--- config.mk ---
export PLATFORM = ihp-sg13g2
export DESIGN_NAME = fx_addsub_pipe
export DESIGN_NICKNAME = d
export VERILOG_FILES = /design/src/rtl/fx_pkg.sv /design/src/rtl/fx_round_sat.sv /design/src/rtl/fx_addsub_pipe.sv
export SDC_FILE = /design/constraint.sdc
export NUM_CORES = 1
export LEC_CHECK = 0
export BUFFER_PORTS_ARGS = -buffer_cell sg13g2_buf_2
export CAP_MARGIN = 20
export CORE_MARGIN = 24
export CORE_UTILIZATION = 55
export DETAILED_ROUTE_END_ITERATION = 8
export PLACE_DENSITY = 0.75
export SETUP_SLACK_MARGIN = 0.15
export SYNTH_ARGS = -nofsm -noshare
export SYNTH_HDL_FRONTEND = slang
export SYNTH_SLANG_ARGS = --single-unit
--- constraint.sdc ---
create_clock -name i_clk -period 2.2 [get_ports i_clk]
set_input_delay 0.22 -clock i_clk [delete_from_list [all_inputs] [get_ports i_clk]]
set_output_delay 0.22 -clock i_clk [all_outputs]
set_load 0.005 [all_outputs]
--- src/rtl/fx_pkg.sv ---
// Shared fixed-point helpers: mode encodings and format-derivation constant functions.
package fx_pkg;

    typedef enum logic [1:0] {
        FX_MODE_ADD  = 2'b00,
        FX_MODE_SUB  = 2'b01,
        FX_MODE_ACC  = 2'b10,
        FX_MODE_LOAD = 2'b11
    } fx_mode_e;

    function automatic int fx_max(input int a, input int b);
        return (a > b) ? a : b;
    endfunction

    // Width of the common internal format: one growth bit above the wider integer part.
    function automatic int fx_int_w(input int w1, input int f1, input int w2, input int f2);
        return fx_max(w1 - f1, w2 - f2) + 1 + fx_max(f1, f2);
    endfunction

endpackage

--- src/rtl/fx_round_sat.sv ---
// Round-half-up and reduce a signed fixed-point value to a narrower output format.
// FX_ADDSUB_SAT_EN defined: out-of-range values saturate; otherwise they wrap.
module fx_round_sat #(
    parameter int IN_W  = 20,
    parameter int IN_F  = 10,
    parameter int OUT_W = 12,
    parameter int OUT_F = 8
) (
    input  logic signed [IN_W-1:0]  in_data,
    output logic        [OUT_W-1:0] out_data,
    output logic                    out_ovf
);

    localparam int SH    = IN_F - OUT_F;
    localparam int EXT_W = IN_W + 1;

    logic signed [EXT_W-1:0] rounded;
    logic signed [EXT_W-1:0] shifted;

    // One extra bit keeps the rounding increment from overflowing the input range.
    generate
        if (SH > 0) begin : g_round
            assign rounded = {in_data[IN_W-1], in_data} + EXT_W'(1 << (SH - 1));
        end else begin : g_exact
            assign rounded = {in_data[IN_W-1], in_data};
        end
    endgenerate

    assign shifted = rounded >>> SH;

    generate
        if (OUT_W < EXT_W) begin : g_reduce
            always_comb begin
                out_ovf  = !((&shifted[EXT_W-1:OUT_W-1]) || !(|shifted[EXT_W-1:OUT_W-1]));
                out_data = shifted[OUT_W-1:0];
`ifdef FX_ADDSUB_SAT_EN
                if (out_ovf)
                    out_data = shifted[EXT_W-1] ? {1'b1, {(OUT_W-1){1'b0}}}
                                                : {1'b0, {(OUT_W-1){1'b1}}};
`endif
            end
        end else begin : g_widen
            assign out_data = OUT_W'(shifted);
            assign out_ovf  = 1'b0;
        end
    endgenerate

endmodule

--- src/rtl/fx_addsub_pipe.sv ---
// Valid-qualified fixed-point add/sub/accumulate pipeline with format alignment.
// FX_ADDSUB_SAT_EN defined: accumulator and output reduction saturate instead of wrap.
module fx_addsub_pipe
    import fx_pkg::*;
#(
    parameter int IN1_W     = 13,
    parameter int IN1_F     = 10,
    parameter int IN2_W     = 13,
    parameter int IN2_F     = 8,
    parameter int OUT_W     = 12,
    parameter int OUT_F     = 8,
    parameter int ACC_GUARD = 4,
    parameter int LATENCY   = 2
) (
    input  logic             i_clk,
    input  logic             i_rst_n,
    input  logic             i_valid,
    input  logic [1:0]       i_mode,
    input  logic             i_clr,
    input  logic [IN1_W-1:0] i_data_1,
    input  logic [IN2_W-1:0] i_data_2,
    output logic             o_valid,
    output logic [OUT_W-1:0] o_data,
    output logic             o_ovf,
    output logic             o_ovf_sticky
);

    localparam int F_INT = fx_max(IN1_F, IN2_F);
    localparam int INT_W = fx_int_w(IN1_W, IN1_F, IN2_W, IN2_F);
    localparam int ACC_W = INT_W + ACC_GUARD;

    fx_mode_e mode;
    assign mode = fx_mode_e'(i_mode);

    logic signed [INT_W-1:0] a_al, b_al, addsub;
    assign a_al   = {{(INT_W-IN1_W){i_data_1[IN1_W-1]}}, i_data_1} << (F_INT - IN1_F);
    assign b_al   = {{(INT_W-IN2_W){i_data_2[IN2_W-1]}}, i_data_2} << (F_INT - IN2_F);
    assign addsub = (mode == FX_MODE_SUB) ? a_al - b_al : a_al + b_al;

    logic signed [ACC_W-1:0] acc_q, acc_base, acc_add, acc_d, a_acc, res_d, s1_res;
    logic                    s1_valid;

    assign a_acc    = ACC_W'(a_al);
    // Clear applies before the same-cycle sample.
    assign acc_base = i_clr ? '0 : acc_q;

`ifdef FX_ADDSUB_SAT_EN
    logic signed [ACC_W:0] acc_wide;
    assign acc_wide = (ACC_W+1)'(acc_base) + (ACC_W+1)'(a_acc);
    always_comb begin
        acc_add = acc_wide[ACC_W-1:0];
        if (acc_wide[ACC_W] != acc_wide[ACC_W-1])
            acc_add = acc_wide[ACC_W] ? {1'b1, {(ACC_W-1){1'b0}}} : {1'b0, {(ACC_W-1){1'b1}}};
    end
`else
    assign acc_add = acc_base + a_acc;
`endif

    always_comb begin
        acc_d = acc_base;
        res_d = ACC_W'(addsub);
        if (i_valid) begin
            case (mode)
                FX_MODE_ACC: begin
                    acc_d = acc_add;
                    res_d = acc_add;
                end
                FX_MODE_LOAD: begin
                    acc_d = a_acc;
                    res_d = a_acc;
                end
                default: ;
            endcase
        end
    end

    always_ff @(posedge i_clk or negedge i_rst_n) begin
        if (!i_rst_n) begin
            acc_q    <= '0;
            s1_valid <= 1'b0;
            s1_res   <= '0;
        end else begin
            acc_q    <= acc_d;
            s1_valid <= i_valid;
            s1_res   <= res_d;
        end
    end

    logic [OUT_W-1:0] rs_data;
    logic             rs_ovf;

    fx_round_sat #(
        .IN_W (ACC_W),
        .IN_F (F_INT),
        .OUT_W(OUT_W),
        .OUT_F(OUT_F)
    ) u_round_sat (
        .in_data (s1_res),
        .out_data(rs_data),
        .out_ovf (rs_ovf)
    );

    logic             p_valid [2:LATENCY];
    logic [OUT_W-1:0] p_data  [2:LATENCY];
    logic             p_ovf   [2:LATENCY];

    always_ff @(posedge i_clk or negedge i_rst_n) begin
        if (!i_rst_n) begin
            for (int unsigned i = 2; i <= LATENCY; i++) begin
                p_valid[i] <= 1'b0;
                p_data[i]  <= '0;
                p_ovf[i]   <= 1'b0;
            end
        end else begin
            p_valid[2] <= s1_valid;
            p_data[2]  <= rs_data;
            p_ovf[2]   <= s1_valid & rs_ovf;
            for (int unsigned i = 3; i <= LATENCY; i++) begin
                p_valid[i] <= p_valid[i-1];
                p_data[i]  <= p_data[i-1];
                p_ovf[i]   <= p_ovf[i-1];
            end
        end
    end

    assign o_valid = p_valid[LATENCY];
    assign o_data  = p_data[LATENCY];
    assign o_ovf   = p_ovf[LATENCY];

    always_ff @(posedge i_clk or negedge i_rst_n) begin
        if (!i_rst_n)
            o_ovf_sticky <= 1'b0;
        else if (o_valid && o_ovf)
            o_ovf_sticky <= 1'b1;
        else if (i_clr)
            o_ovf_sticky <= 1'b0;
    end

endmodule

Word-level counts from Yosys, hierarchy flattened

Cells that the tools add are included.

Bits in registers: 56
Bits of input ports: 32
Output and inout port bits: 15
Logic and storage cells: 30

Add/sub/neg operators: 4
Equality and inequality tests: 3
Muxes and demuxes: 8
Bitwise operators: 1
Reduce and logical (&&, ||, !) cells: 7

Operators with widths:

| kind                                                            | number |
|---|---|
| 20-bit case mux with 2 select lines                             | 2 |
| 20-bit two-way mux                                              | 3 |
| 20-bit by 3-bit adder with 21-bit output, second input constant | 1 |
| 20-bit by 13-bit adder with 20-bit output                       | 1 |
| 13-bit by 15-bit adder with 16-bit output                       | 1 |
| 16-bit two-way mux                                              | 1 |
| 13-bit by 15-bit subtractor with 16-bit output                  | 1 |
| 8-bit AND reduction                                             | 1 |
| 8-bit OR reduction                                              | 1 |
| 2-bit == test, second input constant                            | 2 |
| 2-bit by 1-bit == test with 1-bit output, second input constant | 1 |
| 1-bit zero test                                                 | 2 |
| 1-bit two-way mux                                               | 2 |
| 2-bit nonzero test                                              | 1 |
| 1-bit bitwise AND                                               | 1 |
| 1-bit logical AND                                               | 1 |
| 1-bit logical OR                                                | 1 |

Longest topological paths before layout

Gate-level depths: netlist of run 1.

Depth after elaboration: 6
Depth in mapped cells: 15
Mapped depth without buffers: 11

By module

From an unflattened synthesis of run 1, not the netlist that was laid out.

Cells, all modules: 693
Area, all modules: 9002.2 um2

By module, submodules not included:

| module         | instances | cells each | area each (um2) | seq. area each (um2) |
|---|---|---|---|---|
| fx_addsub_pipe | 1         | 656        | 8575.8          | 2743.4 |
| fx_round_sat   | 1         | 37         | 426.4           | 0.0 |

Least setup slack after synthesis of run 1

Ideal clock, no wire load.

Kind: input to register
Start: in i_data_2[1]
End: reg s1_res[12]
Library setup time: 0.122 ns
Arrival time: 1.750 ns
Required time: 2.078 ns
Slack: 0.327 ns
Stages: 13
Buffers on the path: 2
Path through: buf_8 nor4_2 and2_1 buf_2 a21oi_2 xnor2_1 nor2_1 a221oi_1 and4_1 nor4_2 xnor2_1 a22oi_1 xnor2_1

Longest elaborated chain between the ends: 4
Elaborated cells on any way between the ends: 5
Those cells by class: 2 x add/sub; 3 x mux

RTL lines:

| element                                                                                                            | RTL line             | text |
|---|---|---|
| from (decl)                                                                                                        | fx_addsub_pipe.sv:21 | `input logic [IN2_W-1:0] i_data_2,` |
| 13-bit by 15-bit adder with 16-bit output / 13-bit by 15-bit subtractor with 16-bit output (equally long branches) | fx_addsub_pipe.sv:38 | `assign addsub = (mode == FX_MODE_SUB) ? a_al - b_al : a_al + b_al;` |
| 16-bit two-way mux *                                                                                               | fx_addsub_pipe.sv:38 |  |
| 20-bit case mux with 2 select lines                                                                                | fx_addsub_pipe.sv:63 | `case (mode)` |
| 20-bit two-way mux *                                                                                               | fx_addsub_pipe.sv:62 | `if (i_valid) begin` |
| via res_d[12]                                                                                                      | fx_addsub_pipe.sv:40 | `logic signed [ACC_W-1:0] acc_q, acc_base, acc_add, acc_d, a_acc, res_d, s1_res;` |
| to (signal assigned)                                                                                               | fx_addsub_pipe.sv:85 | `s1_res <= res_d;` |
| to (decl)                                                                                                          | fx_addsub_pipe.sv:40 |  |

The timed path passes the listed nets; every way through them passes the cells marked *.
A chain may end at the register's enable or synchronous reset.

Worst setup path after layout of run 1

Start: reg acc_q[3]
End: reg acc_q[19]

Longest elaborated chain between the ends: 4

RTL lines:

| element                                   | RTL line             | text |
|---|---|---|
| from (decl)                               | fx_addsub_pipe.sv:40 |  |
| from (signal assigned)                    | fx_addsub_pipe.sv:79 | `acc_q <= '0;` |
| from (signal assigned)                    | fx_addsub_pipe.sv:83 | `acc_q <= acc_d;` |
| 20-bit two-way mux                        | fx_addsub_pipe.sv:45 | `assign acc_base = i_clr ? '0 : acc_q;` |
| 20-bit by 13-bit adder with 20-bit output | fx_addsub_pipe.sv:56 | `assign acc_add = acc_base + a_acc;` |
| 20-bit case mux with 2 select lines       | fx_addsub_pipe.sv:63 |  |
| 20-bit two-way mux                        | fx_addsub_pipe.sv:62 |  |
| via acc_d[19]                             | fx_addsub_pipe.sv:40 |  |

The timed path passes the listed nets, and every way through them passes these cells.

==> results.md, run 1 <==
* CP startpoint kind: register
* First-pass GRT wire length at 30.1 mm
* CP most frequent cell: o21ai_1
* CP Class: reg -> reg
* Worst r2r src: acc_q[3]
* N_taps at 0
* Crit-path cells: xor2_1 > buf_1 > nand4_1 > o21ai_1 > nor2_2 > o21ai_1 > nand4_1 > buf_4 > buf_8 > a21oi_2 > and4_1 > or4_1 > o21ai_1 > a21o_1
* Hold Path End: s1_valid
* Final setup vio count at 0
* Outcome: finished clean
* Post-layout min period at 1.99 ns
* Share of the synthesized area in the top cell type at 0.294
* Dpl cell area at 9420 sq um
* CTS tree: done
* Via count at 5305
* Hold slack at 0.0920 ns
* Initial Util at 0.570
* WP data arrival at 2.10 ns
* Share of cells above drive strength 1 at 0.126
* RSZ-0062 raised after global routing: true
* Gr ovfl total at 0
* Die Area at 31400 sq um
* Total Routed Length at 19.4 mm
* Hold path start: i_valid
* Routed Antenna Nets at 0
* Area Growth Syn to Fin at 8.25%
* Worst path top cell family by delay: compound AO/OA/AOI/OAI gates
* Per-cell routed wire length at 24.2 um
* Most frequent cells in the layout: 89 x buf_1, 74 x o21ai_1, 68 x nand2_1
* Final slew viol count at 0
* Drt drc at 0
* Reg2Reg Setup Slack at 0.21 ns
* Clk Latency, worst-skew pair at 0.24 ns
* Min-delay worst type: in -> reg
* Buffers added on ports at 46
* H-tree levels at 3
* Chip height at 177 um
* Post-synthesis net count at 741
* Final net count at 832
* TritonCTS buffer count at 9
* Tot GR Track Use at 0.0806
* Max Buffers Root-to-Sink at 2
* Sequential-to-total area share from yosys stat at 0.294
* Max-slew headroom at 0.837
* Vias in the first global route at 4839
* Setup TNS Final at 0 ns
* Synth top area cells: dfrbpq_1 29%, o21ai_1 7.3%, xnor2_1 6.3%, nand2_1 5.7%, a21oi_1 5.4%
* Syn Area/Cell at 12.9 sq um
* Critical path's slowest cell: dfrbpq_2
* Most common cell after layout, fill and taps aside: buf_1
* Synth Register Bits at 55
* Clock tree root driver cell: buf_4
* Post-synthesis cell count at 709
* CP endpoint kind: register
* Initial antenna violation count at 0
* Worst Reg-to-Reg Cells at 14
* Setup ws final at 0.213 ns
* Max_cap viols at 0
* Syn. warnings at 1
* Row Count at 33
* Final Hold Fails at 0
* GPL Wtd Cong at 0.511
* Worst path max stage delay at 0.21 ns
* Fmax at 503 MHz
* Setup WS pre-CTS at -0.0900 ns
* Final Skew at 0.0117 ns
* CORE AREA at 16100 sq um
* VDD IR max at 3.53 mV
* DR iter-0 viols at 509
* Largest net degree at the start of global routing at 9
* I/O Pins at 47
* Design area at 9930 sq um
* Total design power at 2690 uW
* Cell Area, Synth at 9180 sq um
* Power per cell area at 271 nW/um^2
* Clock sink count at 55
* Crit Path Max Fanout at 4
* Vias/cell at 6.64
* DRT Pass-1 Iters at 4
* Die X at 177 um
* Final worst-path cycle share at 0.903
* Req. time, crit path at 2.32 ns
* Worst path bufs/invs at 3
* Static Leak at 0.425 uW
* Reg-to-reg endpoint: acc_q[19]
* Synth area leader: dfrbpq_1
* WHS Path Cells at 1
* Max-fanout violation count at 0
* Worst Max-Slew Pin Slew at 0.408 ns
* CTS clock-pin slew for the worst setup and hold paths at 0.05 ns
* Antenna cell count at 0
* Yosys cell types at 36
* Hpwl dp at 15.2 mm
==> flip-flops by register name (all words and copies together), names as in the netlist <==
register and cells:
acc_q 20, o_valid 1, o_data 12, s1_res 19, o_ovf_sticky 1, s1_valid 1
o_ovf 1
==> cell type report <==
type | count | area [sq um]
multi-input combinational | 558 | 5710
inverter | 28 | 152
clock buffer | 9 | 131
fill | 912 | 6170
sequential | 55 | 2700
clock inverter | 1 | 5.44
timing repair buffer | 148 | 1240
==> layer usage <==
layer / vias to the layer above / wire (um) / global-route usage / share of wire
Metal5: - / 31 / 0 / 0.0016
Metal4: 5 / 1190 / 0.00376 / 0.062
Metal3: 237 / 8280 / 0.124 / 0.43
Metal2: 2395 / 9870 / 0.205 / 0.51
Metal1: 2668 / - / - / -
==> cell usage after synthesis <==
library cell	n
nand2_2	1
and2_1	15
or3_1	9
buf_2	6
buf_4	11
buf_16	1
and4_1	4
nor3_2	2
nand2b_1	11
a21o_1	14
nor2_2	3
buf_8	5
dfrbpq_1	55
and3_1	10
mux2_1	11
a21oi_2	2
or2_1	10
nor4_2	3
xor2_1	17
or4_2	1
o21ai_1	74
nand3b_1	3
nor2b_1	15
nand2_1	72
xnor2_1	40
nand4_1	14
a22oi_1	22
a221oi_1	13
or4_1	3
inv_1	28
nor2_1	64
nand3_1	38
nor3_1	23
nor4_1	9
a21oi_1	55
buf_1	45
==> logic make-up (layout without fill, tap and decap cells) <==
group,after synthesis,in the layout,synth area share
xor+xnor,57,57,0.0902
simple gates,310,310,0.304
buf+inv,96,186,0.0933
mux,11,11,0.0218
flops,55,55,0.294
compound gates,180,180,0.197
==> repair_timing <==
| item | 4_1_cts | 5_1_grt |
|---|---|---|
| resized for setup | 0 | 27 |
| setup buffers | 2 | 30 |
| pin swaps | 1 | 31 |
| hold buffers | 0 | 0 |
| setup endpoints to repair | 5 | 23 |
==> how the worst max path moves through the flow <==
stage           startpoint    endpoint  slack [ns]  cells after the start
5_1_grt           acc_q[3]   acc_q[19]        0.09                     14
3_5_place_dp     i_mode[0]  s1_res[18]       -0.09                     12
4_1_cts          i_mode[0]  s1_res[17]        0.15                     12
3_3_place_gp     i_mode[0]  s1_res[18]       0.008                     12
2_1_floorplan  i_data_2[1]  s1_res[12]        0.33                     13
6_report          acc_q[3]   acc_q[19]        0.21                     14
==> where the power goes <==
part           internal [uW]  switching, uW
sequential              1550           72.3
combinational            308            384
clock                    153            219
==> metrics by stage <==
step | util | std cells
floorplan | - | 709
global placement | 0.585 | 757
detailed placement | 0.585 | 757
CTS | 0.595 | 769
global route | 0.617 | 799
finish | 0.617 | 799
==> worst reg2reg max path, stage by stage, from the launching register on <==
cell and delay [ns]:
dfrbpq_2 0.21, xor2_1 0.14, buf_1 0.10, nand4_1 0.11, o21ai_1 0.20, nor2_2 0.09, o21ai_1 0.15, nand4_1 0.14
buf_4 0.12, buf_8 0.08, a21oi_2 0.11, and4_1 0.17, or4_1 0.08, o21ai_1 0.05, a21o_1 0.11
No activity file was read; power rests on OpenSTA's default activity.
==> run 2, diff against run 1 <==
Settings changed: ABC_AREA set to 1, PLACE_DENSITY 0.75 to 0.77.
==> run 2 against run 1 <==
Power fell by 11%; highest routed layer is now Metal4; setup slack got worse by 0.084 ns; sequential share of layout area rose by 8.2 points; sequential cell count did not move; critical path type unchanged; routed wire length fell by 38%; non-clock buffer count fell by 36.
==> results.md, run 2 <==
* CP startpoint kind: register (unchanged)
* Via count at 3272 (was 5305)
* First-pass GRT wire length at 18.8 mm (was 30.1 mm)
* Crit Path Max Fanout at 2 (was 4)
* Worst r2r src: acc_q[0] (was acc_q[3])
* Mux cell area share after synthesis at 0 (was 0.0218)
* Final Hold Fails at 0 (unchanged)
* Synthesized-area fraction occupied by and/or/nand/nor cells at 0.304 (about the same)
* Most numerous cell in the Yosys netlist: nand2_1 (was o21ai_1)
* Clk Latency, worst-skew pair at 0.23 ns (was 0.24 ns)
* Reg2Reg Setup Slack at 0.13 ns (was 0.21 ns)
* Max-fanout violation count at 0 (unchanged)
* Synth area leader: dfrbpq_1 (unchanged)
* Setup ws final at 0.128 ns (was 0.213 ns)
* Post-layout min period at 2.07 ns (was 1.99 ns)
* CP endpoint kind: register (unchanged)
* Clock sink count at 55 (unchanged)
* Chip height at 158 um (was 177 um)
* CTS tree: done (unchanged)
* Per-cell routed wire length at 19.7 um (was 24.2 um)
* Synth Register Bits at 55 (unchanged)
* Outcome: finished clean (unchanged)
* Post-synth top cells: 89 x nand2_1, 56 x inv_1, 55 x dfrbpq_1 (was 74 x o21ai_1, 72 x nand2_1, 64 x nor2_1)
* Total Routed Length at 12.0 mm (was 19.4 mm)
* Worst path top cell family by delay: simple AND/OR/NAND/NOR gates (was compound AO/OA/AOI/OAI gates)
* Filler instances at 617 (was 912)
* Die X at 158 um (was 177 um)
* Cts hold-fix bufs at 0 (unchanged)
* Syn Area/Cell at 13.4 sq um (was 12.9 sq um)
* Max-slew headroom at 0.902 (was 0.837)
* CORE AREA at 11600 sq um (was 16100 sq um)
* WP data arrival at 2.18 ns (was 2.10 ns)
* Worst path max stage delay at 0.19 ns (was 0.21 ns)
* Largest net degree at the start of global routing at 9 (unchanged)
* Final setup vio count at 0 (unchanged)
* DR WL Metal3 at 5.40 mm (was 8.28 mm)
* Req. time, crit path at 2.31 ns (was 2.32 ns)
* Initial Util at 0.573 (was 0.570)
* DR iter-0 viols at 229 (was 509)
* Final net count at 639 (was 832)
* Yosys cell types at 28 (was 36)
* Initial antenna violation count at 0 (unchanged)
* Setup WS pre-CTS at -0.0200 ns (was -0.0900 ns)
* CP startpoint: acc_q[0] (was acc_q[3])
* Complex-gate fraction of the synthesized area at 0.114 (was 0.197)
* CP most frequent cell: nand2_2 (was o21ai_1)
* Hpwl dp at 9.87 mm (was 15.2 mm)
* Antenna cell count at 0 (unchanged)
* Max_cap viols at 0 (unchanged)
* Fmax at 483 MHz (was 503 MHz)
* Most common cell after layout, fill and taps aside: nand2_1 (was buf_1)
* Largest family of logic cells by synthesized area: simple AND/OR/NAND/NOR gates (unchanged)
* Max Buffers Root-to-Sink at 2 (unchanged)
* Clock tree root driver cell: buf_4 (unchanged)
* Crit path depth at 22 (was 14)
* Biggest register: acc_q (unchanged)
* XOR/XNOR share of the synthesized area at 0.109 (was 0.0902)
* Cell Area, Synth at 6640 sq um (was 9180 sq um)
* Worst Max-Slew Pin Slew at 0.247 ns (was 0.408 ns)
* RSZ-0062 raised after global routing: true (unchanged)
* TritonCTS buffer count at 9 (unchanged)
* Static Leak at 0.287 uW (was 0.425 uW)
* CP Class: reg -> reg (unchanged)
* Worst setup path end: s1_res[16] (was acc_q[19])
* Metal2 Wirelength at 6.20 mm (was 9.87 mm)
* CTS clock-pin slew for the worst setup and hold paths at 0.05 ns (about the same)
* Most frequent cells in the layout: 83 x nand2_1, 65 x buf_1, 57 x inv_1 (was 89 x buf_1, 74 x o21ai_1, 68 x nand2_1)
* Min-delay worst type: in -> reg (unchanged)
* Predominant post-synthesis flop cell: dfrbpq_1 (unchanged)
* Vias/cell at 5.40 (was 6.64)
* Critical path's slowest cell: dfrbpq_2 (unchanged)
* Max reg flops at 20 (unchanged)
* Final worst-path cycle share at 0.942 (was 0.903)
* Worst Reg-to-Reg Cells at 22 (was 14)
* GPL Wtd Cong at 0.479 (was 0.511)
* Final Skew at 0.00545 ns (was 0.0117 ns)
* Tot GR Track Use at 0.0658 (was 0.0806)
* Final slew viol count at 0 (unchanged)
* I/O Pins at 47 (unchanged)
* Hold slack at 0.0927 ns (was 0.0920 ns)
* H-tree levels at 3 (unchanged)
* Buffers added on ports at 46 (unchanged)
* Post-synthesis cell count at 495 (was 709)
* Drt drc at 0 (unchanged)
* Power per cell area at 315 nW/um^2 (was 271 nW/um^2)
* Sequential-to-total area share from yosys stat at 0.406 (was 0.294)
* Die Area at 24900 sq um (was 31400 sq um)
* DRT Pass-1 Iters at 4 (unchanged)
* Reg-to-reg endpoint: s1_res[16] (was acc_q[19])
* Synth top area cells: dfrbpq_1 41%, nand2_1 9.7%, xnor2_1 8.1%, o21ai_1 7.4%, nand3_1 4.8% (was dfrbpq_1 29%, o21ai_1 7.3%, xnor2_1 6.3%, nand2_1 5.7%, a21oi_1 5.4%)
* Row Count at 28 (was 33)
* Worst path bufs/invs at 1 (was 3)
* Crit-path cells: nand3_1 > o21ai_1 > nand2_2 > nand2_2 > nand2_2 > nand3_1 > nand2_2 > a21oi_2 > nand2_2 > nand2_2 > nand3_1 > nand2_2 > nand3_1 > nand2_2 > nand4_1 > nand2_2 > buf_1 > nand2_1 > and2_1 > o21ai_1 > and2_1 > nand2_1 (was xor2_1 > buf_1 > nand4_1 > o21ai_1 > nor2_2 > o21ai_1 > nand4_1 > buf_4 > buf_8 > a21oi_2 > and4_1 > or4_1 > o21ai_1 > a21o_1)
* N_taps at 0 (unchanged)
* Routed Antenna Nets at 0 (unchanged)
* Syn. warnings at 1 (unchanged)
* Gr ovfl total at 0 (unchanged)
* VDD IR max at 5.63 mV (was 3.53 mV)
* Share of cells above drive strength 1 at 0.162 (was 0.126)
* Share of the synthesized area in the top cell type at 0.406 (was 0.294)
* Post-synthesis net count at 527 (was 741)
* Vias in the first global route at 3273 (was 4839)
* Area Growth Syn to Fin at 14.8% (was 8.25%)
* Metal4 wire len at 357 um (was 1.19 mm)
==> run 2: worst min-delay path by stage <==
| stage | start | end | slack (ns) | depth (start not counted) |
|---|---|---|---|---|
| detailed placement | s1_valid | o_valid | 0.20 | 0 |
| floorplan | s1_valid | o_valid | 0.19 | 0 |
| global placement | s1_valid | o_valid | 0.20 | 0 |
| finish | i_valid | s1_valid | 0.09 | 1 |
| CTS | i_valid | s1_valid | 0.08 | 1 |
| global route | i_valid | s1_valid | 0.06 | 1 |
==> run 2: final cells by class <==
| class | count | area (sq um) | area share |
|---|---|---|---|
| clock buffers | 9 | 131 | 0.0171 |
| clock inverters | 1 | 5.44 | 0.000714 |
| inverters | 60 | 345 | 0.0452 |
| multi-input cells | 369 | 3530 | 0.463 |
| flip-flops and latches | 55 | 2700 | 0.354 |
| repair buffers | 112 | 913 | 0.120 |
==> run 2: cells by family (layout without fill, tap and decap cells) <==
kind of cell              after synthesis  after routing
and+or+nand+nor                       240            240
AOI/OAI and AO/OA                      79             79
xor gates and xnor gates               50             50
buffers and inverters                  71            182
DFF                                    55             55
==> run 2: timing repair <==
action / CTS / global route
endpoints found under the setup margin: 1 / 12
setup buffers: 0 / 24
pin swaps: 1 / 8
resized for setup: 0 / 8
==> run 2: per-stage QoR <==
step                      cells  setup TNS (ns)  utilization  power (uW)  instance area, sq um
after floorplan             495               0            -        1890                  6640
after global placement      572               0        0.629        2040                  7280
after detailed placement    572         -0.0259        0.629        2060                  7280
after CTS                   582               0        0.641        2400                  7420
after global routing        606          -0.202        0.658        2520                  7620
final                       606               0        0.658        2400                  7620
==> run 2: power breakdown <==
part | internal [uW] | switching (uW) | total (uW)
sequential | 1540 | 38.4 | 1580
combinational | 214 | 258 | 473
clock | 152 | 196 | 348
==> run 2: per-layer routing <==
layer | up-vias | global-route usage | share of wire
Metal4 | 0 | 0.00130 | 0.030
Metal3 | 63 | 0.109 | 0.45
Metal1 | 1839 | - | -
Metal2 | 1370 | 0.159 | 0.52
Metal5 | - | 0 | 0
==> run 3, diff against run 2 <==
Settings changed: SETUP_SLACK_MARGIN 0.15 to 0.4.
==> run 3 against run 2 <==
The run now ends with negative setup slack unresolved; setup slack worse by 0.54 ns; sequential share of layout area down 6.0 points; combinational power increased by 47%; clock power up 3%; sequential power hardly changed; first-iteration DRC count increased by 140%; register-to-register slack worse by 0.54 ns; cell count is 29% higher; worst hold slack got worse by 0.0077 ns; clock skew increased by 0.0050 ns; critical path type unchanged.
==> results.md, run 3 (synthesis results as in run 2) <==
* Outcome: finished with violations (was finished clean)
* Violated checks: negative setup slack
* Antenna cell count at 0 (unchanged)
* Hpwl dp at 9.54 mm (was 9.87 mm)
* Clock sink count at 55 (unchanged)
* Worst Max-Slew Pin Slew at 0.332 ns (was 0.247 ns)
* Critical path's slowest cell: dfrbpq_2 (unchanged)
* Row Count at 28 (unchanged)
* Hold slack at 0.0850 ns (was 0.0927 ns)
* Crit path depth at 27 (was 22)
* Multi-input logic area at 3590 sq um (was 3530 sq um)
* Final setup vio count at 36 (was 0)
* CP startpoint kind: register (unchanged)
* Die Area at 24900 sq um (unchanged)
* Per-cell routed wire length at 26.2 um (was 19.7 um)
* Routed Antenna Nets at 0 (unchanged)
* Final Hold Fails at 0 (unchanged)
* I/O Pins at 47 (unchanged)
* RSZ-0062 raised after global routing: true (unchanged)
* Dpl cells at 560 (was 572)
* Worst path bufs/invs at 17 (was 1)
* Most frequent cells in the layout: 192 x buf_1, 85 x buf_2, 75 x nand2_1 (was 83 x nand2_1, 65 x buf_1, 57 x inv_1)
* Setup TNS Final at -7.21 ns (was 0 ns)
* CP endpoint kind: register (unchanged)
* Reg2Reg Setup Slack at -0.42 ns (was 0.13 ns)
* Share of cells above drive strength 1 at 0.209 (was 0.162)
* Largest net degree at the start of global routing at 9 (unchanged)
* Min-delay worst type: in -> reg (unchanged)
* Final slew viol count at 0 (unchanged)
* Max Buffers Root-to-Sink at 2 (unchanged)
* Vias in the first global route at 4264 (was 3273)
* Design area at 9180 sq um (was 7620 sq um)
* Cts hold-fix bufs at 0 (unchanged)
* Max reg flops at 20 (unchanged)
* Fmax at 382 MHz (was 483 MHz)
* N_taps at 0 (unchanged)
* Static Leak at 0.227 uW (was 0.287 uW)
* H-tree levels at 3 (unchanged)
* GPL Wtd Cong at 0.488 (was 0.479)
* Worst path max stage delay at 0.20 ns (was 0.19 ns)
* Reg-to-reg endpoint: s1_res[5] (was s1_res[16])
* Most common cell after layout, fill and taps aside: buf_1 (was nand2_1)
* DR iter-0 viols at 561 (was 229)
* Clk Latency, worst-skew pair at 0.24 ns (was 0.23 ns)
* Final worst-path cycle share at 1.19 (was 0.942)
* Gr ovfl total at 0 (unchanged)
* Chip height at 158 um (unchanged)
* TritonCTS buffer count at 9 (unchanged)
* WP data arrival at 2.72 ns (was 2.18 ns)
* Initial Util at 0.573 (unchanged)
* First-pass GRT wire length at 27.1 mm (was 18.8 mm)
* Worst setup path end: s1_res[5] (was s1_res[16])
* Setup ws final at -0.416 ns (was 0.128 ns)
* Worst r2r src: acc_q[0] (unchanged)
* Buffers added on ports at 46 (unchanged)
* Filler instances at 445 (was 617)
* Die X at 158 um (unchanged)
* CORE AREA at 11600 sq um (unchanged)
* Total Routed Length at 20.4 mm (was 12.0 mm)
* CTS clock-pin slew for the worst setup and hold paths at 0.05 ns (about the same)
* Final net count at 814 (was 639)
* Vias/cell at 6.43 (was 5.40)
* Power per cell area at 287 nW/um^2 (was 315 nW/um^2)
* Worst Reg-to-Reg Cells at 27 (was 22)
* CP Class: reg -> reg (unchanged)
* CP startpoint: acc_q[0] (unchanged)
* Max_cap viols at 0 (unchanged)
* Req. time, crit path at 2.30 ns (was 2.31 ns)
* Setup WS pre-CTS at -0.132 ns (was -0.0200 ns)
* Dpl cell area at 7220 sq um (was 7280 sq um)
* DRT Pass-1 Iters at 5 (was 4)
* Biggest register: acc_q (unchanged)
* Via count at 5025 (was 3272)
* CTS tree: done (unchanged)
* Initial antenna violation count at 0 (unchanged)
* Crit Path Max Fanout at 2 (unchanged)
* Max-slew headroom at 0.868 (was 0.902)
* VDD IR max at 10.4 mV (was 5.63 mV)
* Clock tree root driver cell: buf_4 (unchanged)
* CP most frequent cell: buf_1 (was nand2_2)
* Post-layout min period at 2.62 ns (was 2.07 ns)
* Non-Filler Instances at 781 (was 606)
* Worst path top cell family by delay: buffers and inverters (was simple AND/OR/NAND/NOR gates)
* Seq. cell area at 2700 sq um (unchanged)
* Max-fanout violation count at 0 (unchanged)
* Tot GR Track Use at 0.0959 (was 0.0658)
* Drt drc at 0 (unchanged)
* Area Growth Syn to Fin at 38.3% (was 14.8%)
* Final Skew at 0.0104 ns (was 0.00545 ns)
## run 3: per-stage QoR
step | util | power, uW
after floorplan | - | 1890
after global placement | 0.624 | 2030
after detailed placement | 0.624 | 2050
after CTS | 0.758 | 2510
after global routing | 0.793 | 2740
final | 0.793 | 2630
## run 3: repair_timing
| item | 4_1_cts | 5_1_grt |
|---|---|---|
| setup buffers | 187 | 24 |
| pin swaps | 13 | 12 |
| resized for setup | 14 | 61 |
| setup endpoints to repair | 14 | 34 |
## run 3: where the power goes
group / internal [uW] / total, uW / switching (uW)
combinational: 319 / 694 / 375
clock: 152 / 358 / 205
sequential: 1540 / 1580 / 41.3
total: 2010 / 2630 / 622
## run 3: layout make-up
cell class / count / area share
clock inverters: 1 / 0.000593
repair buffers: 287 / 0.260
multi-input cells: 369 / 0.391
flip-flops and latches: 55 / 0.294
inverters: 60 / 0.0403
clock buffers: 9 / 0.0142
## run 3: worst register-to-register path: cells and delay by family, from the launching register on
kind	cells	stage delay (ns)
AOI/OAI and AO/OA	2	0.23
DFF	1	0.20
buffers and inverters	17	1.38
and+or+nand+nor	8	0.67
## run 3: how the worst min path moves through the flow
stage	cells past startpoint	to	from	slack, ns
floorplan	0	o_valid	s1_valid	0.19
global placement	0	o_valid	s1_valid	0.21
detailed placement	0	o_valid	s1_valid	0.21
CTS	1	s1_valid	i_valid	0.08
global route	1	s1_valid	i_valid	0.06
finish	1	s1_valid	i_valid	0.09
## run 3: layer usage
layer / wire [um] / vias up / global-route usage
Metal5: 78 / - / 0.000727
Metal4: 4040 / 24 / 0.0264
Metal3: 7570 / 612 / 0.131
Metal2: 8760 / 2195 / 0.242
Metal1: - / 2194 / -
